`src/rtl/excp_commit.sv`:
```
// rtl/excp_commit.sv - commit-stage exception/interrupt/ERTN sequencer with fetch redirect
module excp_commit (
    input  logic        clk,
    input  logic        reset,
    input  logic        wb_valid,
    output logic        wb_ready,
    input  logic [31:0] wb_pc,
    input  logic        wb_excp_valid,
    input  logic [5:0]  wb_ecode,
    input  logic [8:0]  wb_esubcode,
    input  logic        wb_ertn,
    input  logic        wb_csr_we,
    input  logic [13:0] wb_csr_waddr,
    input  logic [31:0] wb_csr_wdata,
    input  logic        has_int,
    input  logic [31:0] eentry,
    input  logic [31:0] era,
    output logic        csr_wr_en,
    output logic [13:0] csr_waddr,
    output logic [31:0] csr_wdata,
    output logic        excp_flush,
    output logic [31:0] era_out,
    output logic [5:0]  ecode_out,
    output logic [8:0]  esubcode_out,
    output logic        ertn_flush,
    output logic        flush_pipe,
    output logic        redirect_valid,
    input  logic        redirect_ready,
    output logic [31:0] redirect_pc,
    output logic [31:0] commit_cnt
);

    typedef enum logic [1:0] {
        S_IDLE     = 2'd0,
        S_FLUSH    = 2'd1,
        S_REDIRECT = 2'd2
    } state_t;

    state_t state_q;
    state_t state_d;

    // Remembers whether the pending redirect targets ERA (ERTN) or EENTRY (trap).
    logic   redirect_to_era;

    logic   accept;
    logic   take_int;
    logic   take_excp;
    logic   take_ertn;
    logic   take_norm;
    logic   take_trap;
    logic   redirect_fire;

    // Event classification: interrupt outranks exception, which outranks ERTN.
    always_comb begin
        accept        = wb_valid & wb_ready;
        take_int      = accept & has_int;
        take_excp     = accept & ~has_int & wb_excp_valid;
        take_ertn     = accept & ~has_int & ~wb_excp_valid & wb_ertn;
        take_norm     = accept & ~has_int & ~wb_excp_valid & ~wb_ertn;
        take_trap     = take_int | take_excp;
        redirect_fire = redirect_valid & redirect_ready;
    end

    // State register; reset drops straight back to IDLE from anywhere.
    always_ff @(posedge clk or negedge reset) begin
        if (!reset) begin
            state_q <= S_IDLE;
        end else begin
            state_q <= state_d;
        end
    end

    // Next-state logic and state-decoded handshake outputs.
    always_comb begin
        state_d        = state_q;
        wb_ready       = 1'b0;
        flush_pipe     = 1'b0;
        redirect_valid = 1'b0;
        case (state_q)
            S_IDLE: begin
                wb_ready = 1'b1;
                if (take_trap || take_ertn) begin
                    state_d = S_FLUSH;
                end
            end
            S_FLUSH: begin
                flush_pipe = 1'b1;
                state_d    = S_REDIRECT;
            end
            S_REDIRECT: begin
                flush_pipe     = 1'b1;
                redirect_valid = 1'b1;
                if (redirect_ready) begin
                    state_d = S_IDLE;
                end
            end
            default: begin
                state_d = S_IDLE;
            end
        endcase
    end

    // Single-cycle strobes toward the CSR file, only set in the cycle after acceptance.
    always_ff @(posedge clk or negedge reset) begin
        if (!reset) begin
            excp_flush <= 1'b0;
            ertn_flush <= 1'b0;
            csr_wr_en  <= 1'b0;
        end else begin
            excp_flush <= take_trap;
            ertn_flush <= take_ertn;
            csr_wr_en  <= take_norm & wb_csr_we;
        end
    end

    // CSR write address/data follow the last normally retired instruction.
    always_ff @(posedge clk or negedge reset) begin
        if (!reset) begin
            csr_waddr <= 14'd0;
            csr_wdata <= 32'd0;
        end else if (take_norm) begin
            csr_waddr <= wb_csr_waddr;
            csr_wdata <= wb_csr_wdata;
        end
    end

    // Trap record for the CSR file; interrupts report ecode/esubcode of zero.
    always_ff @(posedge clk or negedge reset) begin
        if (!reset) begin
            era_out      <= 32'd0;
            ecode_out    <= 6'd0;
            esubcode_out <= 9'd0;
        end else if (take_int) begin
            era_out      <= wb_pc;
            ecode_out    <= 6'd0;
            esubcode_out <= 9'd0;
        end else if (take_excp) begin
            era_out      <= wb_pc;
            ecode_out    <= wb_ecode;
            esubcode_out <= wb_esubcode;
        end
    end

    // Retired-instruction counter; traps do not retire, ERTN does. Wraps naturally.
    always_ff @(posedge clk or negedge reset) begin
        if (!reset) begin
            commit_cnt <= 32'd0;
        end else if (take_norm || take_ertn) begin
            commit_cnt <= commit_cnt + 32'd1;
        end
    end

    // Redirect kind is captured at acceptance, the target when leaving FLUSH.
    always_ff @(posedge clk or negedge reset) begin
        if (!reset) begin
            redirect_to_era <= 1'b0;
            redirect_pc     <= 32'd0;
        end else begin
            if (take_trap || take_ertn) begin
                redirect_to_era <= take_ertn;
            end
            if (state_q == S_FLUSH) begin
                redirect_pc <= redirect_to_era ? era : eentry;
            end else if (redirect_fire) begin
                redirect_pc <= redirect_pc;
            end
        end
    end

endmodule

```
`config.mk`:
```
export PLATFORM = asap7
export DESIGN_NAME = excp_commit
export DESIGN_NICKNAME = d
export VERILOG_FILES = /design/src/rtl/excp_commit.sv
export SDC_FILE = /design/constraint.sdc
export NUM_CORES = 1
export LEC_CHECK = 0
export BUFFER_PORTS_ARGS = -buffer_cell BUFx2_ASAP7_75t_R
export CAP_MARGIN = 15
export CORE_UTILIZATION = 45
export CORNER = TC
export CTS_CLUSTER_SIZE = 25
export DETAILED_ROUTE_END_ITERATION = 16
export PLACE_DENSITY = 0.83
export REMOVE_ABC_BUFFERS = 1
export SETUP_SLACK_MARGIN = 30.0
export SLEW_MARGIN = 10
export SYNTH_ARGS = -nofsm -noshare
export SYNTH_HDL_FRONTEND = slang
export SYNTH_SLANG_ARGS = --single-unit
```
`constraint.sdc`:
```
# times in ps, capacitances in fF
create_clock -name clk -period 857 [get_ports clk]
set_input_delay 42.85 -clock clk [delete_from_list [all_inputs] [get_ports clk]]
set_output_delay 42.85 -clock clk [all_outputs]
set_load 5 [all_outputs]
```
---- Word level (Yosys, flattened, before mapping) ----
Index checks and enable logic that the tools add are counted.
cells by class
  magnitude comparators ................... 0
  mux-type cells .......................... 13
  equality and inequality tests ........... 4
  shift operators ......................... 0
  bitwise operators ....................... 12
  $mul .................................... 0
  add/subtract/negate cells ............... 1
  divide/modulo/power cells ............... 0
  reduce and logical (&&, ||, !) cells .... 6
operators by type and width
  kind                                            count
  two-way mux 32 bit                              3
  adder 32 x 1 -> 32 bit (second input constant)  1
  two-way mux 9 bit                               2
  two-way mux 6 bit                               2
  bitwise AND 1 bit                               8
  case mux 2 bit (3 select lines)                 1
  two-way mux 2 bit                               2
  != test 2 bit (second input constant)           2
  two-way mux 1 bit                               3
  NOT 1 bit                                       3
  == test 2 x 1 -> 1 bit (second input constant)  1
  == test 2 bit (second input constant)           1
  zero test 2 bit                                 1
  logical OR 1 bit                                2
  AND reduction 2 bit                             1
  nonzero test 2 bit                              1
  OR reduction 2 bit                              1
  bitwise OR 1 bit                                1
word-level totals
  input port bits ......................... 165
  output and inout bits ................... 163
  bits in registers ....................... 163
  memories ................................ 0
  bits in read-only memories .............. 0
  word-level logic and storage cells ...... 48
  bits in latches ......................... 0
  RAM bits ................................ 0

---- Longest topological paths before layout ----
Gate-level depths: netlist of the first run.
  word-level depth ........................ 9
  gate-level depth with buffers ........... 7
  gate-level depth less buffers ........... 5

---- Worst setup path before layout of the first run ----
No wires, ideal clock.
  kind .................................... reg-to-reg
  start ................................... register commit_cnt[6]
  end ..................................... register commit_cnt[30]
  clock period less this slack ............ 290.4 ps
  path buffers ............................ 1
  setup time .............................. 28.0 ps
  required time ........................... 829.0 ps
  cell stages (with the launch flop) ...... 6
  slack ................................... 566.6 ps
  data arrival time ....................... 262.4 ps
  cell sequence ........................... DFFASRHQNx1 > OR5x1 > OR5x1 > BUFx6f > OR5x1 > XNOR2x1
on the way
  word-level cells in the longest chain between the ends .. 1
RTL lines
  what                    RTL line  source
  start, declared         30        output logic [31:0] commit_cnt
  start signal, assigned  149       commit_cnt <= commit_cnt + 32'd1;
  adder 32 x 1 -> 32 bit  149
No other way between the ends.
A chain may end at the register's enable or synchronous reset.

---- Worst setup path after layout of the first run ----
  start ................................... register state_q[1]
  end ..................................... register era_out[23]
on the way
  word-level cells in the longest chain between the ends .. 6
  elaborated cells on any way between the ends .. 8
  those cells by class .................... mux (2); bitwise (4); reduce/logical (2)
RTL lines
  what                                 RTL line  source
  start, declared                      39        state_t state_q;
  start signal, assigned               69        state_q <= state_d;
  zero test 2 bit (*)                  79        case (state_q)
  two-way mux 1 bit (*)                79
  bitwise AND 1 bit (*)                55        accept = wb_valid & wb_ready;
  bitwise AND 1 bit (2 in series)      57        take_excp = accept & ~has_int & wb_excp_valid;
  nonzero test 2 bit (no source line)  --
  end signal, assigned                 134       era_out <= wb_pc;
  end signal, assigned                 138       era_out <= wb_pc;
  end, declared                        22        output logic [31:0] era_out,
Mark *: on every way between the ends. The rest lies on a longest branch, timed or not.

==> results.py, run 1 <==
metrics = {
    "run_status": {
        "status": "finished clean",
    },
    "routing": {
        "wire_per_inst_um": 1.95,
        "antenna_left": 0,
        "vias": 9903,
        "vias_per_cell": 6.18,
        "wirelength_m2_um": 1010,
        "first_pass_iters": 4,
        "drc": 0,
        "wl_m3_um": 1490,
        "routed_wl_um": 3120,
        "initialDrtViolationCount": 208,
        "wl_m4_um": 512,
    },
    "cells_and_area": {
        "syn_to_final_growth_pct": 47.4,
        "finalNetCount": 1639,
        "mostFrequentLayoutCells": "538 x BUFx2, 197 x INVx1, 163 x DFFASRHQNx1, 163 x TIEHIx1, 80 x NAND2x1",
        "drive_gt1_frac": 0.486,
        "layout_commonest_cell": "BUFx2",
        "antennaDiodeCount": 0,
        "fillers": 1090,
    },
    "sta": {
        "max_freq_ghz": 2.56,
        "drv_slew": 0,
        "rsz0062_at_grt": "false",
        "tns_ps": 0,
        "finalClockSkew_ps": 7.01,
        "fin_crit_sh": 0.455,
        "worst_pin_slew_ps": 236,
        "final_hold_viol_count": 0,
        "period_minus_slack_ps": 390,
        "setup_viol": 0,
        "relSlewSlack": 0.264,
    },
    "flow_run": {
        "max_cap_violations": 0,
    },
    "synth": {
        "ys_seq_area_frac": 0.548,
        "yosys_warnings": 1,
        "syn_area_um2": 113,
        "synth_cell_types": 23,
        "ys_ff_latch": 163,
        "syn_avg_cell_area_um2": 0.143,
        "synthCells": 786,
    },
    "global_route": {
        "grt_pass1_wl_um": 4880,
        "grt_max_degree": 94,
        "overflow": 0,
        "grt_pass1_vias": 9457,
        "track_usage": 0.117,
    },
    "floorplanning": {
        "fp.dieH_um": 17.8,
        "core_um2": 247,
        "rows": 58,
        "ios": 328,
        "die-area_um2": 318,
        "dieWidth_um": 17.8,
        "initial_utilization": 0.456,
    },
    "place": {
        "port_buffers": 327,
        "dp_hpwl_um": 2090,
        "routabilityCongestion": 0.571,
    },
    "setup_path": {
        "cp.arrival_ps": 465,
        "critical_path_class": "register to register",
        "crit_path_end_kind": "register",
        "r2r_slack_ps": 467,
        "crit_required_ps": 932,
        "critPathLaunchType": "register",
        "worst-path-max-fanout": 49,
    },
    "clock_tree": {
        "root_buffer": "BUFx4",
        "cts_tree": "done",
        "cts-hold-fix-buffers": 208,
        "clockBufferDepth": 2,
        "clk_pin_slew_ps": 18,
        "clock_sinks": 163,
        "cts_buffers": 17,
        "cts-resized-gates": 0,
        "clk_latency_ps": 85,
        "cts_htree_levels": 4,
        "postCtsSetupBuffers": 0,
    },
    "power": {
        "p_leak_uw": 0.123,
        "p_total_uw": 1140,
        "power.density_nw_per_um2": 6860,
        "max-vdd-ir-drop_uv": 3220,
    },
    "min_path": {
        "hold_class": "input port to register",
    },
}
-- cell type report --
class,count,area (um^2),area share
sequential,163,61.8,0.372
timing repair buffer,544,39.9,0.240
multi-input combinational,387,39.4,0.237
inverter,198,8.68,0.0522
tie,163,7.13,0.0429
clock buffer,18,3.57,0.0215
tap,116,3.38,0.0204
clock inverter,13,2.26,0.0136
-- critical path, cell delays in order, from the launching register on --
cell         delay, ps
DFFASRHQNx1         77
NAND3x1             43
OR2x2               91
INVx1               23
BUFx3               55
AND2x2              40
AO21x1              22
-- through the flow --
stage	hold slack (ps)	cells	util	setup WS, ps	instance area, um^2
2_1_floorplan	21.7	911	-	330	117
3_3_place_gp	56.6	1359	0.586	492	145
3_5_place_dp	56.7	1359	0.586	487	145
4_1_cts	0.165	1598	0.671	481	166
5_1_grt	0.0164	1602	0.673	463	166
6_report	2.85	1602	0.673	467	166
-- cells by family after synthesis --
family / after synthesis / share of synthesized area
flops: 163 / 0.548
other cells: 1 / 0.000388
buf+inv: 235 / 0.101
compound gates: 163 / 0.150
xor+xnor: 28 / 0.0412
simple gates: 196 / 0.158
-- final timing paths --
kind	from	end	cells past startpoint
max in group asynchronous	reset	redirect_to_era	4
hold / removal	eentry[25]	redirect_pc[25]	4
setup / recovery	state_q[1]	era_out[23]	6
setup reg to reg	state_q[1]	era_out[23]	6
hold reg to reg	redirect_pc[14]	redirect_pc[14]	1
min in group asynchronous	reset	era_out[21]	3
-- where the power goes --
part           internal, uW  switching, uW
Combinational           216            332
Sequential              339           56.6
Clock                  96.4           98.4
Total                   652            487
-- routing by layer --
| layer | vias up | GRT usage | part of all wire |
|---|---|---|---|
| M7 | - | 0 | 0 |
| M6 | 0 | 0 | 0 |
| M5 | 0 | 0.0280 | 0.035 |
| M4 | 149 | 0.0572 | 0.16 |
| M3 | 951 | 0.234 | 0.48 |
| M2 | 5173 | 0.260 | 0.32 |
| M1 | 3630 | - | - |
-- Yosys cell counts --
cell type,count,area share
AND2x2,38,0.030
AND3x1,15,0.012
AND4x1,1,0.00091
AO21x1,48,0.037
AOI21x1,32,0.033
BUFx2,36,0.023
BUFx6f,1,0.0013
DFFASRHQNx1,163,0.55
INVx1,198,0.077
NAND2x1,80,0.062
NAND3x1,1,0.0014
NOR2x1,2,0.0016
OA211x2,32,0.033
OA21x2,46,0.042
OAI21x1,5,0.0052
OR2x2,11,0.0085
OR3x1,15,0.012
OR3x2,1,0.00091
OR4x1,25,0.023
OR5x1,7,0.0072
TIEHIx1,1,0.00039
XNOR2x1,10,0.016
XNOR2x2,18,0.026
-- state kept, by name (all words and copies together), names as in the netlist, 2 cells and up --
register,flops
commit_cnt,32
csr_wdata,32
era_out,32
redirect_pc,32
csr_waddr,14
esubcode_out,9
ecode_out,6
state_q,2
No activity file was read; power rests on OpenSTA's default activity.
==> run 2, diff against run 1 <==
- PLACE_DENSITY: 0.83 -> 0.86
- clock period: 857 -> 340 ps (I/O delays scaled with it)
==> results.py, run 2 (synthesis gave the netlist of run 1 again) <==
metrics = {
    "cells_and_area": {
        "antennaDiodeCount": 0,
        "fillers": 887,
        "finalNetCount": 1854,
        "drive_gt1_frac": 0.552,
        "regArea_um2": 61.8,
        "layout_commonest_cell": "BUFx2",
        "multiInputGateArea_um2": 39.4,
        "final_core_util": 0.737,
        "mostFrequentLayoutCells": "740 x BUFx2, 196 x INVx1, 163 x DFFASRHQNx1, 163 x TIEHIx1, 80 x NAND2x1",
        "syn_to_final_growth_pct": 61.6,
    },
    "min_path": {
        "holdPathEnd": "redirect_pc[10]",
        "hold_depth": 6,
        "hold_class": "input port to register",
        "min-delay-start": "eentry[10]",
    },
    "power": {
        "max-vdd-ir-drop_uv": 10700,
        "power.density_nw_per_um2": 17100,
        "p_leak_uw": 0.142,
        "p_total_uw": 3120,
    },
    "routing": {
        "first_pass_iters": 4,
        "antenna_left": 0,
        "drc": 0,
        "initialDrtViolationCount": 253,
        "vias": 11309,
        "wire_per_inst_um": 2.09,
        "routed_wl_um": 3810,
        "vias_per_cell": 6.22,
    },
    "setup_path": {
        "worstReg2RegStart": "state_q[1]",
        "cpMaxStageDelayCell": "DFFASRHQNx1",
        "critPathLaunchType": "register",
        "cp.arrival_ps": 388,
        "critical_path_class": "register to register",
        "cp_cell_sequence": "NAND3x1 > OR2x2 > INVx1 > BUFx4 > AND2x2 > BUFx2 > AO21x1",
        "r2r_slack_ps": 27,
        "critPathMaxStageDelay_ps": 76,
        "crit_path_end_kind": "register",
        "timing.rr.end": "era_out[10]",
        "worst-path-max-fanout": 49,
        "ff2ff_path_depth": 7,
        "crit_required_ps": 415,
    },
    "sta": {
        "max_freq_ghz": 3.20,
        "worst_pin_slew_ps": 260,
        "setup_viol": 0,
        "period_minus_slack_ps": 313,
        "relSlewSlack": 0.187,
        "finalClockSkew_ps": 6.35,
        "final_hold_viol_count": 0,
        "fin_crit_sh": 0.920,
        "drv_slew": 0,
        "rsz0062_at_grt": "true",
    },
    "global_route": {
        "grt_pass1_wl_um": 5280,
        "track_usage": 0.129,
        "grt_max_degree": 56,
        "overflow": 0,
        "grt_pass1_vias": 9959,
    },
    "floorplanning": {
        "ios": 328,
        "fp.dieH_um": 17.8,
        "die-area_um2": 318,
        "core_um2": 247,
        "dieWidth_um": 17.8,
        "initial_utilization": 0.456,
        "rows": 58,
    },
    "clock_tree": {
        "clk_latency_ps": 84,
        "root_buffer": "BUFx4",
        "cts_htree_levels": 4,
        "cts_buffers": 17,
        "clk_pin_slew_ps": 19,
        "cts_tree": "done",
        "clockBufferDepth": 2,
        "clock_sinks": 163,
    },
    "place": {
        "routabilityCongestion": 0.564,
        "port_buffers": 327,
        "dp_hpwl_um": 2150,
    },
    "flow_run": {
        "max_cap_violations": 0,
    },
    "run_status": {
        "status": "finished clean",
    },
}
==> run 2: how the worst max path moves through the flow <==
stage | startpoint | depth (start not counted) | endpoint
6_report | state_q[1] | 7 | era_out[10]
3_3_place_gp | commit_cnt[9] | 4 | commit_cnt[18]
3_5_place_dp | commit_cnt[9] | 4 | commit_cnt[18]
2_1_floorplan | state_q[1] | 3 | csr_waddr[0]
4_1_cts | commit_cnt[9] | 5 | commit_cnt[15]
5_1_grt | state_q[1] | 7 | era_out[10]
==> run 2: repair_timing <==
item                       4_1_cts  5_1_grt
pin swaps                        1        2
setup endpoints to repair        3       31
hold endpoints to repair       185       41
resized for setup                5        2
hold buffers                   283      130
setup buffers                    1        3
==> run 2: final cells by class <==
type | instances | share of cell area
clock buffers | 20 | 0.0211
clock inverters | 12 | 0.00993
inverters | 198 | 0.0477
multi-input cells | 387 | 0.216
flip-flops and latches | 163 | 0.339
well taps | 116 | 0.0186
tie cells | 163 | 0.0392
repair buffers | 759 | 0.308
==> run 2: routing by layer <==
| layer | track usage | wire length (um) | share of wire |
|---|---|---|---|
| M5 | 0.0289 | 142 | 0.037 |
| M7 | 0 | 0 | 0 |
| M3 | 0.264 | 1950 | 0.51 |
| M6 | 0 | 0 | 0 |
| M2 | 0.274 | 1070 | 0.28 |
| M4 | 0.0679 | 643 | 0.17 |
==> run 2: where the power goes <==
| part | total [uW] | switching, uW | internal, uW | leakage (uW) |
|---|---|---|---|---|
| registers | 1010 | 152 | 855 | 0.0285 |
| logic | 1600 | 913 | 689 | 0.106 |
| clock network | 513 | 255 | 258 | 0.00750 |
| total | 3120 | 1320 | 1800 | 0.142 |
==> run 2: stage by stage <==
step | area [um^2] | hold WS, ps | worst slack [ps] | cells | TNS (ps)
3_5_place_dp | 146 | 30.3 | 28.6 | 1369 | 0
6_report | 182 | 2.40 | 27.3 | 1818 | 0
3_3_place_gp | 146 | 30.0 | 31.3 | 1369 | 0
4_1_cts | 172 | -31.1 | 31.9 | 1685 | 0
2_1_floorplan | 117 | -4.16 | -187 | 911 | -12240
5_1_grt | 182 | 0.0756 | 27.1 | 1818 | 0
==> run 2: critical path: cells and delay by family (launching register included) <==
family          cells  cell delay (ps)
compound gates      1               24
buf+inv             3               76
simple gates        3              111
flops               1               76
==> run 3, diff against run 2 <==
- GPL_TIMING_DRIVEN: not set -> 0
- SKIP_LAST_GASP: not set -> 1
==> results.py, run 3 (synthesis gave the netlist of run 1 again) <==
metrics = {
    "sta": {
        "max_freq_ghz": 3.19,
        "rsz0062_at_grt": "true",
        "worst_pin_slew_ps": 224,
        "finalClockSkew_ps": 7.05,
        "fin_crit_sh": 0.923,
        "setup_viol": 0,
        "period_minus_slack_ps": 314,
        "final_hold_viol_count": 0,
        "drv_slew": 0,
        "relSlewSlack": 0.301,
    },
    "global_route": {
        "track_usage": 0.129,
        "grt_pass1_vias": 10139,
        "m3_usage": 0.265,
        "grt_pass1_wl_um": 5290,
        "grt_busiest_layer": "M2",
        "gr-usage-m2": 0.270,
        "grt_max_degree": 66,
        "grt_use_m4": 0.0629,
        "overflow": 0,
    },
    "routing": {
        "antenna_left": 0,
        "routed_wl_um": 3900,
        "vias": 11527,
        "first_pass_iters": 4,
        "initialDrtViolationCount": 236,
        "drc": 0,
        "wire_per_inst_um": 2.15,
        "vias_per_cell": 6.36,
    },
    "setup_path": {
        "ff2ff_path_depth": 8,
        "critPathLaunchType": "register",
        "r2r_slack_ps": 26,
        "cpMaxStageDelayCell": "DFFASRHQNx1",
        "cp_top_family": "buffers and inverters",
        "cp.arrival_ps": 377,
        "crit_path_start": "state_q[1]",
        "worstReg2RegStart": "state_q[1]",
        "timing.rr.end": "csr_wdata[4]",
        "worst-path-buf-inv": 4,
        "crit_required_ps": 404,
        "worst-path-max-fanout": 13,
        "critical_path_class": "register to register",
        "crit_path_end_kind": "register",
        "critPathMaxStageDelay_ps": 73,
        "cp_cell_sequence": "NAND3x1 > OR3x2 > BUFx12f > BUFx3 > BUFx6f > NAND2x1 > OA21x2 > BUFx2",
    },
    "cells_and_area": {
        "fillers": 848,
        "regArea_um2": 61.8,
        "fin_area_um2": 185,
        "syn_to_final_growth_pct": 64.4,
        "mostFrequentLayoutCells": "724 x BUFx2, 196 x INVx1, 163 x DFFASRHQNx1, 163 x TIEHIx1, 72 x NAND2x1",
        "antennaDiodeCount": 0,
        "multiInputGateArea_um2": 40.1,
        "layout_commonest_cell": "BUFx2",
        "drive_gt1_frac": 0.556,
        "finalNetCount": 1850,
        "final_core_util": 0.750,
    },
    "clock_tree": {
        "cts_buffers": 17,
        "cts_htree_levels": 4,
        "cts_tree": "done",
        "root_buffer": "BUFx4",
        "clk_pin_slew_ps": 21,
        "clock_sinks": 163,
        "clockBufferDepth": 2,
        "clk_latency_ps": 85,
    },
    "floorplanning": {
        "die-area_um2": 318,
        "ios": 328,
        "initial_utilization": 0.456,
        "fp.dieH_um": 17.8,
        "core_um2": 247,
        "rows": 58,
        "dieWidth_um": 17.8,
    },
    "min_path": {
        "hold_class": "input port to register",
        "min-delay-start": "wb_pc[9]",
        "holdPathEnd": "era_out[9]",
        "hold_depth": 5,
    },
    "place": {
        "dpl_cell_area_um2": 148,
        "port_buffers": 327,
        "routabilityCongestion": 0.569,
        "dp_hpwl_um": 2160,
    },
    "power": {
        "power_frac_clock": 0.155,
        "sw_frac_of_total": 0.425,
        "switchingPower_uw": 1320,
        "power.density_nw_per_um2": 16700,
        "p_leak_uw": 0.149,
        "max-vdd-ir-drop_uv": 9070,
        "p_int_uw": 1780,
        "pwr-share-seq": 0.328,
        "p_comb_frac": 0.517,
    },
    "flow_run": {
        "max_cap_violations": 0,
    },
    "run_status": {
        "status": "finished clean",
    },
}
[run 3: cell types whose count changed in the layout (fill, tap and decap cells not counted), moves of 3 or more]
| cell | previous run | this run |
|---|---|---|
| BUFx12f | 0 | 7 |
| INVx6 | 4 | 0 |
| CKINVDCx5p33 | 0 | 3 |
| NAND2x1 | 80 | 72 |
| NAND2x2 | 0 | 8 |
| BUFx16f | 0 | 3 |
| BUFx2 | 740 | 724 |
[run 3: final cells by class]
class                      instances  share of cell area
sequential                       163               0.334
timing repair buffer             754               0.316
multi-input combinational        388               0.217
inverter                         198              0.0470
tie                              163              0.0385
clock buffer                      19              0.0195
tap                              116              0.0183
clock inverter                    12              0.0109
[run 3: worst min-delay path, stage by stage]
cell and delay, ps:
BUFx2 15, BUFx2 18, BUFx2 18, AND2x2 19, AO21x1 18
[run 3: how the worst max path moves through the flow]
stage                endpoint  depth (start not counted)
5_1_grt          csr_wdata[4]                          8
2_1_floorplan    csr_waddr[0]                          3
3_5_place_dp       era_out[8]                          6
6_report         csr_wdata[4]                          8
4_1_cts        commit_cnt[18]                          4
3_3_place_gp    csr_wdata[14]                          3
[run 3: what timing repair did]
item                                    CTS  global route
gates cloned                              0             2
hold buffers                            282           115
endpoints found under the hold margin   180            57
gates resized for setup                  10            10
pin swaps                                 3             4
setup buffers                             8             6
endpoints found under the setup margin   73            55
[run 3: through the flow]
stage	total power, uW	TNS, ps	worst slack, ps	std cells	hold WS (ps)
after floorplan	1920	-12240	-187	911	-4.16
after global placement	2310	-21416	-280	1354	30.1
after detailed placement	2340	-1922	-47.4	1369	31.4
after CTS	2950	0	31.9	1690	-30.4
after global routing	3170	0	22.5	1813	0.436
final	3100	0	26.1	1813	3.35
[run 3: power by group through the flow]
| stage | logic (uW) | registers [uW] | clock network (uW) |
|---|---|---|---|
| 2_1_floorplan | 933 | 990 | 0 |
| 3_3_place_gp | 1310 | 1000 | 0 |
| 3_5_place_dp | 1330 | 1010 | 0 |
| 4_1_cts | 1470 | 994 | 481 |
| 5_1_grt | 1650 | 1020 | 499 |
| 6_report | 1600 | 1020 | 482 |
[run 3: layer usage]
layer	part of all wire	wire length [um]
M4	0.19	722
M3	0.49	1930
M7	0	0
M5	0.043	168
M2	0.28	1080
M6	0	0
